==> config.mk <==
export PLATFORM = ihp-sg13g2
export DESIGN_NAME = mdu_iter
export DESIGN_NICKNAME = d
export VERILOG_FILES = /design/src/rtl/mdu_iter.sv
export SDC_FILE = /design/constraint.sdc
export NUM_CORES = 1
export LEC_CHECK = 0
export ABC_CLOCK_PERIOD_IN_PS = 7050
export BUFFER_PORTS_ARGS = -buffer_cell sg13g2_buf_2
export CAP_MARGIN = 20
export CELL_PAD_IN_SITES_DETAIL_PLACEMENT = 1
export CELL_PAD_IN_SITES_GLOBAL_PLACEMENT = 1
export CORE_ASPECT_RATIO = 0.7
export CORE_MARGIN = 22
export CORE_UTILIZATION = 35
export DETAILED_ROUTE_END_ITERATION = 12
export GPL_TIMING_DRIVEN = 1
export PLACE_DENSITY = 0.6
export SYNTH_ARGS = -nofsm -noshare
export SYNTH_HDL_FRONTEND = slang
export SYNTH_SLANG_ARGS = --single-unit
==> constraint.sdc <==
create_clock -name clk -period 7.05 [get_ports clk]
set_clock_uncertainty 0.15 [all_clocks]
set_input_delay 1.0575 -clock clk [delete_from_list [all_inputs] [get_ports clk]]
set_output_delay 1.0575 -clock clk [all_outputs]
set_load 0.005 [all_outputs]
==> src/rtl/mdu_iter.sv <==
// mdu_iter: iterative multiply/divide unit that handles mullw/mulhw/mulhwu/divw/divwu one bit per cycle.
// Operands are reduced to magnitudes at acceptance; the FIX state restores the sign of the product or quotient.
module mdu_iter #(
    parameter int WIDTH = 32
) (
    input  logic             clk,
    input  logic             rst,
    input  logic             start,
    input  logic [2:0]       op,
    input  logic [WIDTH-1:0] a,
    input  logic [WIDTH-1:0] b,
    output logic             busy,
    output logic             done,
    output logic [WIDTH-1:0] result,
    output logic             ov
);
    localparam int CW = $clog2(WIDTH);
    localparam logic [2:0] OP_MULLW  = 3'b000;
    localparam logic [2:0] OP_MULHW  = 3'b001;
    localparam logic [2:0] OP_MULHWU = 3'b010;
    localparam logic [2:0] OP_DIVW   = 3'b100;
    localparam logic [2:0] OP_DIVWU  = 3'b101;
    typedef enum logic [1:0] {IDLE, CALC, FIX, FIN} state_t;
    state_t               r_state;
    logic [2:0]           r_op;
    logic                 r_neg;
    logic                 r_ov;
    logic [CW-1:0]        r_cnt;
    logic [WIDTH-1:0]     r_opnd;
    logic [WIDTH-1:0]     r_result;
    logic [2*WIDTH-1:0]   r_prod;
    logic                 w_legal;
    logic                 w_signed;
    logic                 w_accept;
    logic                 w_byp;
    logic [WIDTH-1:0]     w_abs_a;
    logic [WIDTH-1:0]     w_abs_b;
    logic [WIDTH:0]       w_sum;
    logic [WIDTH:0]       w_trial;
    logic [2*WIDTH-1:0]   w_step;
    logic [2*WIDTH-1:0]   w_fixed;
    logic [WIDTH-1:0]     w_res;
    assign w_legal  = op inside {OP_MULLW, OP_MULHW, OP_MULHWU, OP_DIVW, OP_DIVWU};
    assign w_signed = op inside {OP_MULLW, OP_MULHW, OP_DIVW};
    assign w_accept = start && w_legal && (r_state == IDLE || r_state == FIN);
    assign w_abs_a  = (w_signed && a[WIDTH-1]) ? -a : a;
    assign w_abs_b  = (w_signed && b[WIDTH-1]) ? -b : b;
    assign w_byp    = op[2] && (b == '0 || (op == OP_DIVW && a == {1'b1, {(WIDTH-1){1'b0}}} && b == '1));
    // Multiply: r_prod = {partial sum, remaining multiplier}; divide: r_prod = {remainder, dividend/quotient}.
    assign w_sum    = {1'b0, r_prod[2*WIDTH-1:WIDTH]} + (r_prod[0] ? {1'b0, r_opnd} : '0);
    assign w_trial  = r_prod[2*WIDTH-1:WIDTH-1] - {1'b0, r_opnd};
    assign w_step   = !r_op[2] ? {w_sum, r_prod[WIDTH-1:1]} :
                      w_trial[WIDTH] ? {r_prod[2*WIDTH-2:0], 1'b0} :
                      {w_trial[WIDTH-1:0], r_prod[WIDTH-2:0], 1'b1};
    assign w_fixed  = r_neg ? -r_prod : r_prod;
    assign w_res    = (r_op == OP_MULLW || r_op[2]) ? w_fixed[WIDTH-1:0] : w_fixed[2*WIDTH-1:WIDTH];
    always_ff @(posedge clk or posedge rst) begin
        if (rst) begin
            r_state  <= IDLE;
            r_op     <= '0;
            r_neg    <= 1'b0;
            r_ov     <= 1'b0;
            r_cnt    <= '0;
            r_opnd   <= '0;
            r_result <= '0;
            r_prod   <= '0;
        end else if (w_accept) begin
            r_op     <= op;
            r_neg    <= w_signed && (a[WIDTH-1] ^ b[WIDTH-1]);
            r_opnd   <= op[2] ? w_abs_b : w_abs_a;
            r_prod   <= {{WIDTH{1'b0}}, op[2] ? w_abs_a : w_abs_b};
            r_cnt    <= CW'(WIDTH - 1);
            r_ov     <= w_byp;
            r_result <= w_byp ? '0 : r_result;
            r_state  <= w_byp ? FIN : CALC;
        end else if (r_state == CALC) begin
            r_prod  <= w_step;
            r_cnt   <= r_cnt - 1'b1;
            r_state <= (r_cnt == '0) ? FIX : CALC;
        end else if (r_state == FIX) begin
            r_result <= w_res;
            r_state  <= FIN;
        end else if (r_state == FIN) begin
            r_ov    <= 1'b0;
            r_state <= IDLE;
        end
    end
    assign busy   = (r_state == CALC) || (r_state == FIX);
    assign done   = (r_state == FIN);
    assign result = r_result;
    assign ov     = r_ov;
endmodule

# Word level (Yosys, flattened, before mapping)
# Index checks and enable logic that the tools add are counted.
dict set report word_totals {
  output_inout_bits 35
  inputBits 70
  regBits 140
}
dict set report op_classes {
  reduce_logical 25
  muxes 27
  add_sub_neg 6
  n_eq_ne 12
  n_bitwise 1
}
# operator n
set ops {}
lappend ops {{32-bit two-way mux} 10}
lappend ops {{64-bit two-way mux} 5}
lappend ops {{32-bit equality test, second input constant} 2}
lappend ops {{32-bit negator} 2}
lappend ops {{64-bit negator} 1}
lappend ops {{32-bit by 32-bit adder with 33-bit output} 1}
lappend ops {{33-bit by 32-bit subtractor with 33-bit output} 1}
lappend ops {{32-bit zero test} 1}
lappend ops {{2-bit two-way mux} 6}
lappend ops {{5-bit two-way mux} 2}
lappend ops {{1-bit logical AND} 8}
lappend ops {{3-bit equality test, second input constant} 2}
lappend ops {{3-bit zero test} 2}
lappend ops {{3-bit AND reduction} 2}
lappend ops {{2-bit nonzero test} 3}
lappend ops {{5-bit zero test} 1}
lappend ops {{5-bit nonzero test} 1}
lappend ops {{5-bit by 1-bit subtractor with 5-bit output, second input constant} 1}
lappend ops {{2-bit equality test, second input constant} 2}
lappend ops {{1-bit logical OR} 4}
lappend ops {{1-bit two-way mux} 4}
lappend ops {{2-bit inequality test, second input constant} 2}
lappend ops {{4-bit nonzero test} 1}
lappend ops {{3-bit by 1-bit equality test with 1-bit output, second input constant} 1}
lappend ops {{6 further kinds} 6}

# Longest topological paths before layout
# Gate-level depths: netlist of run 1.
dict set report logic_depth {
  word_depth 7
  ltp_mapped 24
  mapped_depth_nobuf 16
}

# Worst setup path after synthesis of run 1
# OpenSTA, ideal clock, no wires.
dict set report synth_path {
  kind {in2reg}
  from {input port a[0]}
  to {register r_result[19], in the netlist result[19]}
  setup_slack_ps 3205
  n_path_buf 7
  arrival_ps 3570
  required_ps 6775
  stages 23
  path_cell_list {buf_2 > or4_1 > buf_1 > nor4_2 > nand3b_1 > buf_1 > nor4_2 > and3_1 > nand2b_2 > nor4_1 > nand2b_1 > or4_1 > or2_1 > buf_1 > or4_1 > nor2_1 > a22oi_1 > buf_4 > and2_2 > buf_8 > buf_16 > a22oi_1 > o21ai_1}
}
dict set report synth_between {
  elab_chain_len 7
}
# element line_no
set synth_lines {}
lappend synth_lines {{start, declared} 10} ;# input logic [WIDTH-1:0] a,
lappend synth_lines {{32-bit equality test} 48} ;# assign w_byp = op[2] && (b == '0 || (op == OP_DIVW && a == {1'b1, {(WIDTH-1){1'b0}}} && b == '1));
lappend synth_lines {{1-bit logical AND (2 in a row)} 48}
lappend synth_lines {{1-bit logical OR} 48}
lappend synth_lines {{1-bit logical AND} 48}
lappend synth_lines {{2-bit by 1-bit inequality test with 1-bit output (no source line)} -}
lappend synth_lines {{3-bit AND reduction (no source line)} -}
lappend synth_lines {{end signal, assigned} 74} ;# r_result <= w_byp ? '0 : r_result;
lappend synth_lines {{end signal, assigned} 81} ;# r_result <= w_res;
lappend synth_lines {{end, declared} 30} ;# logic [WIDTH-1:0] r_result;
# Every way passes these cells.
# A chain may end at the register's enable or synchronous reset.

# Worst setup path in the final report of run 1
dict set report layout_path {
  from {input port a[0]}
  to {register r_result[30], in the netlist result[30]}
}
# Same word-level chain as after synthesis.

==> impl_metrics.env, run 1 <==
export IMPL_status="complete, but fails checks"
export IMPL_violations="fanout limit"
export IMPL_required_ns=7.06
export IMPL_maxSlewHeadroom_pct=67.1
export IMPL_syn_area_um2=26000
export IMPL_htreeDepth=5
export IMPL_rr_endpoint="r_prod[47]"
export IMPL_grt_first_pass_wirelength_um=112000
export IMPL_hp_start="result[18]"
export IMPL_die_h_um=272
export IMPL_setup_violations=0
export IMPL_ir_drop_v=0.00851
export IMPL_cts_sinks=140
export IMPL_place_hpwl_um=60800
export IMPL_overflow=0
export IMPL_viasPerCell=6.66
export IMPL_drv_cap=0
export IMPL_vias=14400
export IMPL_pwr_share_clk_pct=20.8
export IMPL_combinationalPowerShare_pct=50.2
export IMPL_ys_flop_type="dfrbpq_1"
export IMPL_synth_avg_cell_area_um2=12.5
export IMPL_fanout_violations=1
export IMPL_drt_iter0_drc=657
export IMPL_period_share_pct=66.0
export IMPL_synth_warnings=1
export IMPL_synth_nets=2149
export IMPL_swShare_pct=41.5
export IMPL_drive_gt1_share_pct=7.97
export IMPL_reg2reg_slack_ns=2.40
export IMPL_drv_slew=0
export IMPL_path_class="in2reg"
export IMPL_num_rows=60
export IMPL_die_area_um2=101000
export IMPL_powerDensity_nw_per_um2=235
export IMPL_tns_ns=0
export IMPL_fillers=5460
export IMPL_tightest_slew_ns=0.825
export IMPL_cts_inserted_buffers=49
export IMPL_yosysUniqueCellTypes=36
export IMPL_grt_pass1_vias=15300
export IMPL_grt_setup_unrepaired="no"
export IMPL_holdPathStages=2
export IMPL_ctsHoldBuffers=0
export IMPL_holdPathEnd="result[18]"
export IMPL_postLayoutCoreUtil_pct=38.3
export IMPL_seq_area_um2=6860
export IMPL_clock_fmax_mhz=215
export IMPL_cts_root_buf="buf_16"
export IMPL_firstDrtPassIters=4
export IMPL_postCtsSetupBuffers=0
export IMPL_chipWidth_um=370
export IMPL_path_max_fanout=8
export IMPL_port_buffers=104
export IMPL_postSynthCellCount=2079
export IMPL_worstPathArrival_ns=4.66
export IMPL_ys_seq_area_share_pct=26.4
export IMPL_initial_utilization_pct=35.2
export IMPL_wl_per_cell_um=34.5
export IMPL_hold_class="reg2reg"
export IMPL_p_sw_mw=2.76
export IMPL_grt_start_max_net_pins=17
export IMPL_power_mw=6.66
export IMPL_ios=105
export IMPL_gp_congestion=0.482
export IMPL_clkLatencyLatePin_ns=0.30
export IMPL_clk_pin_slew_ns=0.02
export IMPL_finalHoldViolCount=0
export IMPL_p_leak_nw=2790
export IMPL_multi_input_area_um2=16400
export IMPL_areaGrowthSynthToFinish_pct=8.86
export IMPL_routed_wl_um=74400
export IMPL_r2r_cells=17
export IMPL_cts_tree="built"
export IMPL_fin_nets=2217
export IMPL_core_um2=73800
export IMPL_fin_crit_ns=4.65
export IMPL_nWellTaps=0
export IMPL_grt_usage_pct=9.60
export IMPL_route_detailed_drc=0
export IMPL_synth_seq_cells=140
export IMPL_p_seq_share_pct=29.0
export IMPL_reg2reg_from="r_prod[38]"
export IMPL_endpoint_kind="flip-flop"
export IMPL_cts_resized=0
export IMPL_drtAntennaViolNets=0
export IMPL_antenna_found_initial=0
export IMPL_n_antenna_cell=0
export IMPL_cp_start_kind="input port"
export IMPL_clock_path_buffers=3
export IMPL_p_int_mw=3.89
==> cells in the final DEF (no fill, tap or decap) <==
cell and count:
or3_1 10, nor2b_2 3, nand3_1 59, nor3_1 44, xnor2_1 166, and4_1 8, nand2b_1 34, nand2_1 241
mux2_1 63, nand2b_2 2, a221oi_1 22, buf_1 192, and3_1 4, nor3_2 3, nor2b_1 30, a21o_1 28
a21oi_1 111, nor4_2 9, buf_2 104, nand4_1 56, nand3b_1 8, nor4_1 21, inv_1 83, a22oi_1 87
nor2_1 161, inv_2 1, and2_2 1, xor2_1 67, o21ai_1 266, buf_16 49, dfrbpq_1 140, and2_1 40
or4_1 19, or2_1 25
==> registers in the layout (all words and copies together) (netlist names) <==
name and cells:
r_cnt 5, ov 1, r_opnd 32, r_state 2, result 32, r_prod 64, r_neg 1, r_op 3
==> final cells by class <==
cell class,count,share of cell area [%]
multi-input combinational,1588,58.0
sequential,140,24.2
timing repair buffer,296,8.26
clock buffer,49,7.85
inverter,72,1.39
clock inverter,12,0.231
==> routing by layer <==
layer / track usage (%) / wire [µm] / vias up
Metal5: 0 / 0 / -
Metal4: 0 / 1120 / 0
Metal3: 16.8 / 36100 / 183
Metal2: 22.2 / 37200 / 6887
Metal1: - / - / 7298
==> power by group through the flow <==
stage / registers, mW / logic [mW] / clock network [mW]
5_1_grt: 1.97 / 3.70 / 1.43
2_1_floorplan: 1.67 / 2.69 / 0
3_5_place_dp: 1.94 / 3.30 / 0
3_3_place_gp: 1.93 / 3.23 / 0
6_report: 1.93 / 3.35 / 1.39
4_1_cts: 1.93 / 3.33 / 1.39
==> critical path: stages <==
cell      delay, ns
buf_2          0.08
or4_1          0.28
nor4_2         0.20
nand3b_1       0.26
nor4_2         0.28
and3_1         0.23
nand2b_2       0.09
nor4_1         0.22
nand2b_1       0.19
or4_1          0.23
or2_1          0.15
or4_1          0.18
nor2_1         0.11
a22oi_1        0.31
and2_2         0.22
buf_1          0.15
buf_1          0.20
a22oi_1        0.15
o21ai_1        0.07
==> logic make-up (layout without fill, tap and decap cells) <==
group                     count (synthesis)  after routing  share of synthesized area, %
muxes                                    63             63                          4.40
xor gates and xnor gates                233            233                          13.0
AOI/OAI and AO/OA                       514            514                          19.4
and+or+nand+nor                         778            778                          26.4
buffers and inverters                   351            429                          10.4
DFF                                     140            140                          26.4
==> synthesized netlist by cell type, drive strengths merged, types with 33 or more instances <==
cell type  number  area (µm²)
nor2b          33         310
xor2           67         973
nand2         241        1750
inv            72         394
buf           279        2320
xnor2         166        2410
nor3           47         448
mux2           63        1140
o21ai         266        2410
a22oi          87         944
and2           41         374
nand3          59         535
a21oi         111        1010
nor2          161        1170
nand4          56         610
dfrbpq        140        6860
nand2b         36         337
==> worst max-delay path by stage <==
stage	to	cells past startpoint	slack, ns	from
6_report	result[30]	19	2.40	a[0]
5_1_grt	r_prod[41]	17	1.96	r_prod[38]
4_1_cts	r_prod[47]	17	2.47	r_prod[38]
3_5_place_dp	result[30]	19	2.17	a[0]
3_3_place_gp	result[27]	19	2.33	a[0]
2_1_floorplan	result[19]	23	3.21	a[0]
==> metrics by stage <==
step | setup WS (ns) | instance area [µm²] | cells | hold WS [ns]
5_1_grt | 1.96 | 28300 | 2157 | 0.150
3_5_place_dp | 2.17 | 26000 | 2096 | 0.130
6_report | 2.40 | 28300 | 2157 | 0.130
4_1_cts | 2.47 | 28300 | 2157 | 0.138
2_1_floorplan | 3.21 | 26000 | 2079 | 0.110
3_3_place_gp | 2.33 | 26000 | 2096 | 0.120
Power figures use the tool's default switching activity.
==> inputs of run 2 (changes only) <==
- ABC_CLOCK_PERIOD_IN_PS: 7050 -> 4900
- clock period: 7.05 -> 4.9 ns (I/O delays scaled with it)
==> impl_metrics.env, run 2 (same netlist as run 1, synthesis figures left out) <==
export IMPL_postCtsSetupBuffers=0
export IMPL_dr_wl_metal3_um=36000
export IMPL_grt_first_pass_wirelength_um=113000
export IMPL_fillers=5472
export IMPL_final_cell_mix="266 x o21ai_1, 241 x nand2_1, 196 x buf_1"
export IMPL_fin_nets=2221
export IMPL_route_detailed_drc=0
export IMPL_cts_resized=0
export IMPL_cts_root_buf="buf_16"
export IMPL_cts_tree="built"
export IMPL_tns_ns=0
export IMPL_setup_violations=0
export IMPL_routed_wl_um=74900
export IMPL_grt_busiest_layer="Metal2"
export IMPL_drv_cap=0
export IMPL_maxSlewHeadroom_pct=74.5
export IMPL_die_area_um2=101000
export IMPL_drv_slew=0
export IMPL_hp_start="result[15]"
export IMPL_grtUsagemetal2_pct=22.5
export IMPL_place_hpwl_um=61300
export IMPL_drt_iter0_drc=696
export IMPL_drtAntennaViolNets=0
export IMPL_finalHoldViolCount=0
export IMPL_ios=105
export IMPL_ir_drop_v=0.00777
export IMPL_path_max_fanout=8
export IMPL_viasPerCell=6.66
export IMPL_final_common_cell="o21ai_1"
export IMPL_hold_class="reg2reg"
export IMPL_wl_per_cell_um=34.7
export IMPL_chipWidth_um=370
export IMPL_grt_use_metal4_pct=0.0900
export IMPL_htreeDepth=5
export IMPL_fin_ws_ns=0.696
export IMPL_ctsHoldBuffers=0
export IMPL_core_um2=73800
export IMPL_p_leak_nw=2790
export IMPL_wl_metal2_um=37800
export IMPL_rr_endpoint="r_prod[45]"
export IMPL_regMostFlops="r_prod"
export IMPL_status="complete, but fails checks"
export IMPL_firstDrtPassIters=6
export IMPL_required_ns=4.91
export IMPL_reg2reg_slack_ns=0.70
export IMPL_gp_congestion=0.489
export IMPL_reg2reg_from="r_prod[40]"
export IMPL_r2r_cells=18
export IMPL_initial_utilization_pct=35.2
export IMPL_powerDensity_nw_per_um2=339
export IMPL_nWellTaps=0
export IMPL_clock_fmax_mhz=238
export IMPL_grt_start_max_net_pins=17
export IMPL_n_antenna_cell=0
export IMPL_drive_gt1_share_pct=7.96
export IMPL_vias=14400
export IMPL_antenna_found_initial=0
export IMPL_cts_sinks=140
export IMPL_port_buffers=104
export IMPL_die_h_um=272
export IMPL_grt_pass1_vias=15400
export IMPL_worstPathArrival_ns=4.21
export IMPL_fanout_violations=1
export IMPL_largest_reg_flops=64
export IMPL_clk_pin_slew_ns=0.02
export IMPL_cp_start_kind="input port"
export IMPL_clock_path_buffers=3
export IMPL_dpl_cell_count=2100
export IMPL_power_mw=9.61
export IMPL_wl_metal4_um=1070
export IMPL_grt_setup_unrepaired="no"
export IMPL_endpoint_kind="flip-flop"
export IMPL_grt_use_metal3_pct=16.8
export IMPL_holdPathStages=2
export IMPL_cts_inserted_buffers=49
export IMPL_overflow=0
export IMPL_preCtsSetupSlack_ns=0.449
export IMPL_path_class="in2reg"
export IMPL_areaGrowthSynthToFinish_pct=8.98
export IMPL_fin_crit_ns=4.20
export IMPL_period_share_pct=85.8
export IMPL_holdPathEnd="result[15]"
export IMPL_worst_hold_slack_ns=0.135
export IMPL_tightest_slew_ns=0.639
export IMPL_grt_usage_pct=9.72
export IMPL_violations="fanout limit"
export IMPL_clkLatencyLatePin_ns=0.30
export IMPL_num_rows=60
export IMPL_fin_cells=2161
-- run 2: per-stage QoR --
step	instance area, µm²	utilization, %
floorplan	26000	-
global placement	26000	35.3
detailed placement	26000	35.3
CTS	28300	38.4
global route	28300	38.4
finish	28300	38.4
-- run 2: how the worst max path moves through the flow --
stage | end | cells past startpoint | startpoint | slack [ns]
global route | r_prod[53] | 18 | r_prod[40] | 0.23
finish | result[19] | 19 | a[0] | 0.70
floorplan | result[19] | 23 | a[0] | 1.38
detailed placement | result[19] | 19 | a[0] | 0.45
global placement | result[19] | 19 | a[0] | 0.68
CTS | r_prod[53] | 18 | r_prod[40] | 0.70
-- run 2: routing by layer --
metal   part of all wire [%]  vias up
Metal1                     -     7292
Metal3                    48      164
Metal5                     0        -
Metal2                    50     6942
Metal4                   1.4        0
-- run 2: where the power goes --
group          switching [mW]  total, mW  internal, mW
combinational            2.98       4.83          1.85
clock                   0.545       2.00          1.45
sequential              0.471       2.78          2.31
total                    3.99       9.61          5.61
-- run 2: cell type report --
type	instances	area, µm²	area share, %
repair buffers	300	2370	8.35
clock inverters	12	65.3	0.231
inverters	72	394	1.39
multi-input cells	1588	16400	58.0
clock buffers	49	2220	7.85
flip-flops and latches	140	6860	24.2
-- run 2: worst max-delay path: stages --
cell      delay [ns]
buf_2           0.08
or4_1           0.28
nor4_2          0.20
nand3b_1        0.27
nor4_2          0.27
and3_1          0.23
nand2b_2        0.11
nor4_1          0.25
nand2b_1        0.20
or4_1           0.23
or2_1           0.15
or4_1           0.19
nor2_1          0.11
a22oi_1         0.22
and2_2          0.21
buf_1           0.12
buf_1           0.18
a22oi_1         0.13
o21ai_1         0.06
==> inputs of run 3 (changes only) <==
- CORE_ASPECT_RATIO: 0.7 -> 0.6
- CORE_MARGIN: 22 -> default
- PLACE_DENSITY: 0.6 -> default
- PLACE_DENSITY_LB_ADDON: default -> 0.05
==> impl_metrics.env, run 3 (same netlist as run 1, synthesis figures left out) <==
export IMPL_clock_fmax_mhz=234
export IMPL_port_buffers=104
export IMPL_tns_ns=0
export IMPL_p_leak_nw=2740
export IMPL_period_share_pct=87.1
export IMPL_crit_family="compound AO/OA/AOI/OAI gates"
export IMPL_die_h_um=246
export IMPL_finalHoldViolCount=0
export IMPL_cp_start_kind="flip-flop"
export IMPL_num_rows=55
export IMPL_slowest_stage="a221oi_1"
export IMPL_place_hpwl_um=62700
export IMPL_status="complete, but fails checks"
export IMPL_routed_wl_um=75900
export IMPL_fin_crit_ns=4.27
export IMPL_power_mw=9.64
export IMPL_vias=14300
export IMPL_antenna_found_initial=0
export IMPL_drive_gt1_share_pct=7.98
export IMPL_violations="fanout limit"
export IMPL_initial_utilization_pct=35.6
export IMPL_die_area_um2=95200
export IMPL_cts_inserted_buffers=49
export IMPL_n_antenna_cell=0
export IMPL_critPathMaxStageDelay_ns=0.44
export IMPL_cts_resized=0
export IMPL_grt_setup_unrepaired="no"
export IMPL_required_ns=4.91
export IMPL_drv_cap=0
export IMPL_fanout_violations=1
export IMPL_setup_violations=0
export IMPL_drv_slew=0
export IMPL_ios=105
export IMPL_dr_wl_metal3_um=39000
export IMPL_clk_pin_slew_ns=0.02
export IMPL_maxSlewHeadroom_pct=77.4
export IMPL_worst_path_buf_inv=3
export IMPL_postCtsSetupBuffers=0
export IMPL_route_detailed_drc=0
export IMPL_tightest_slew_ns=0.568
export IMPL_nWellTaps=0
export IMPL_wl_per_cell_um=35.0
export IMPL_ctsHoldBuffers=0
export IMPL_core_um2=73000
export IMPL_wl_metal4_um=784
export IMPL_path_max_fanout=8
export IMPL_fin_cells=2167
export IMPL_powerDensity_nw_per_um2=340
export IMPL_cts_sinks=140
export IMPL_areaGrowthSynthToFinish_pct=9.15
export IMPL_htreeDepth=5
export IMPL_grt_usage_pct=10.3
export IMPL_largest_reg_flops=64
export IMPL_final_common_cell="o21ai_1"
export IMPL_path_cells="inv_1, a221oi_1, a221oi_1, a21oi_1, nor4_2, o21ai_1, nand4_1, nand4_1, nand4_1, nand4_1, nor4_1, nor3_1, o21ai_1, nand3_1, buf_1, buf_1, or4_1, nand4_1"
export IMPL_firstDrtPassIters=5
export IMPL_path_class="reg2reg"
export IMPL_grtUsagemetal2_pct=21.8
export IMPL_cts_root_buf="buf_16"
export IMPL_clock_path_buffers=3
export IMPL_endpoint_kind="flip-flop"
export IMPL_clkLatencyLatePin_ns=0.29
export IMPL_wl_metal2_um=36200
export IMPL_ir_drop_v=0.0114
export IMPL_cts_tree="built"
export IMPL_dpl_cell_count=2106
export IMPL_grt_use_metal3_pct=19.3
export IMPL_gp_congestion=0.467
export IMPL_grt_first_pass_wirelength_um=114000
export IMPL_grt_start_max_net_pins=17
export IMPL_worstPathArrival_ns=4.27
export IMPL_grt_pass1_vias=15600
export IMPL_chipWidth_um=387
export IMPL_overflow=0
export IMPL_grt_busiest_layer="Metal2"
export IMPL_fin_nets=2227
export IMPL_hold_class="reg2reg"
export IMPL_final_cell_mix="266 x o21ai_1, 241 x nand2_1, 201 x buf_1"
export IMPL_viasPerCell=6.58
export IMPL_drtAntennaViolNets=0
export IMPL_drt_iter0_drc=634
export IMPL_crit_top_cell="nand4_1"
export IMPL_regMostFlops="r_prod"
export IMPL_grt_use_metal4_pct=0.0263
run 3: tightest hold or removal path, delay by kind of cell, from the launching register on:
kind | cells | cell delay [ns]
flip-flops | 1 | 0.17
AND/OR/NAND/NOR | 2 | 0.07
run 3: final cells by class:
type                       instances  area [µm²]
fill                            5417       44700
clock buffer                      49        2220
sequential                       140        6860
inverter                          72         394
clock inverter                    12        65.3
multi-input combinational       1588       16400
timing repair buffer             306        2410
run 3: worst paths after layout:
check / start / end / slack (ns) / depth (start not counted)
setup / recovery: r_prod[40] / r_prod[44] / 0.63 / 18
hold / removal: result[17] / result[17] / 0.13 / 2
setup reg to reg: r_prod[40] / r_prod[44] / 0.63 / 18
hold reg to reg: result[17] / result[17] / 0.13 / 2
max in group asynchronous: rst / r_opnd[8] / 2.91 / 6
min in group asynchronous: rst / r_cnt[4] / 0.77 / 2
run 3: power by group:
part           switching, mW  total (mW)  internal (mW)
registers              0.457        2.76           2.31
clock network          0.555        2.01           1.45
logic                   3.01        4.86           1.86
run 3: per-stage QoR:
| step | util [%] | cell area, µm² | hold WS (ns) | setup slack [ns] |
|---|---|---|---|---|
| 4_1_cts | 38.8 | 28400 | 0.136 | 0.697 |
| 3_5_place_dp | 35.7 | 26100 | 0.130 | 0.542 |
| 2_1_floorplan | - | 26000 | 0.110 | 1.38 |
| 5_1_grt | 38.8 | 28400 | 0.147 | 0.313 |
| 3_3_place_gp | 35.7 | 26100 | 0.121 | 0.666 |
| 6_report | 38.8 | 28400 | 0.129 | 0.634 |
run 3: metal layers:
metal | vias up | share of wire, %
Metal5 | - | 0
Metal2 | 6820 | 48
Metal4 | 0 | 1.0
Metal3 | 128 | 51
Metal1 | 7319 | -
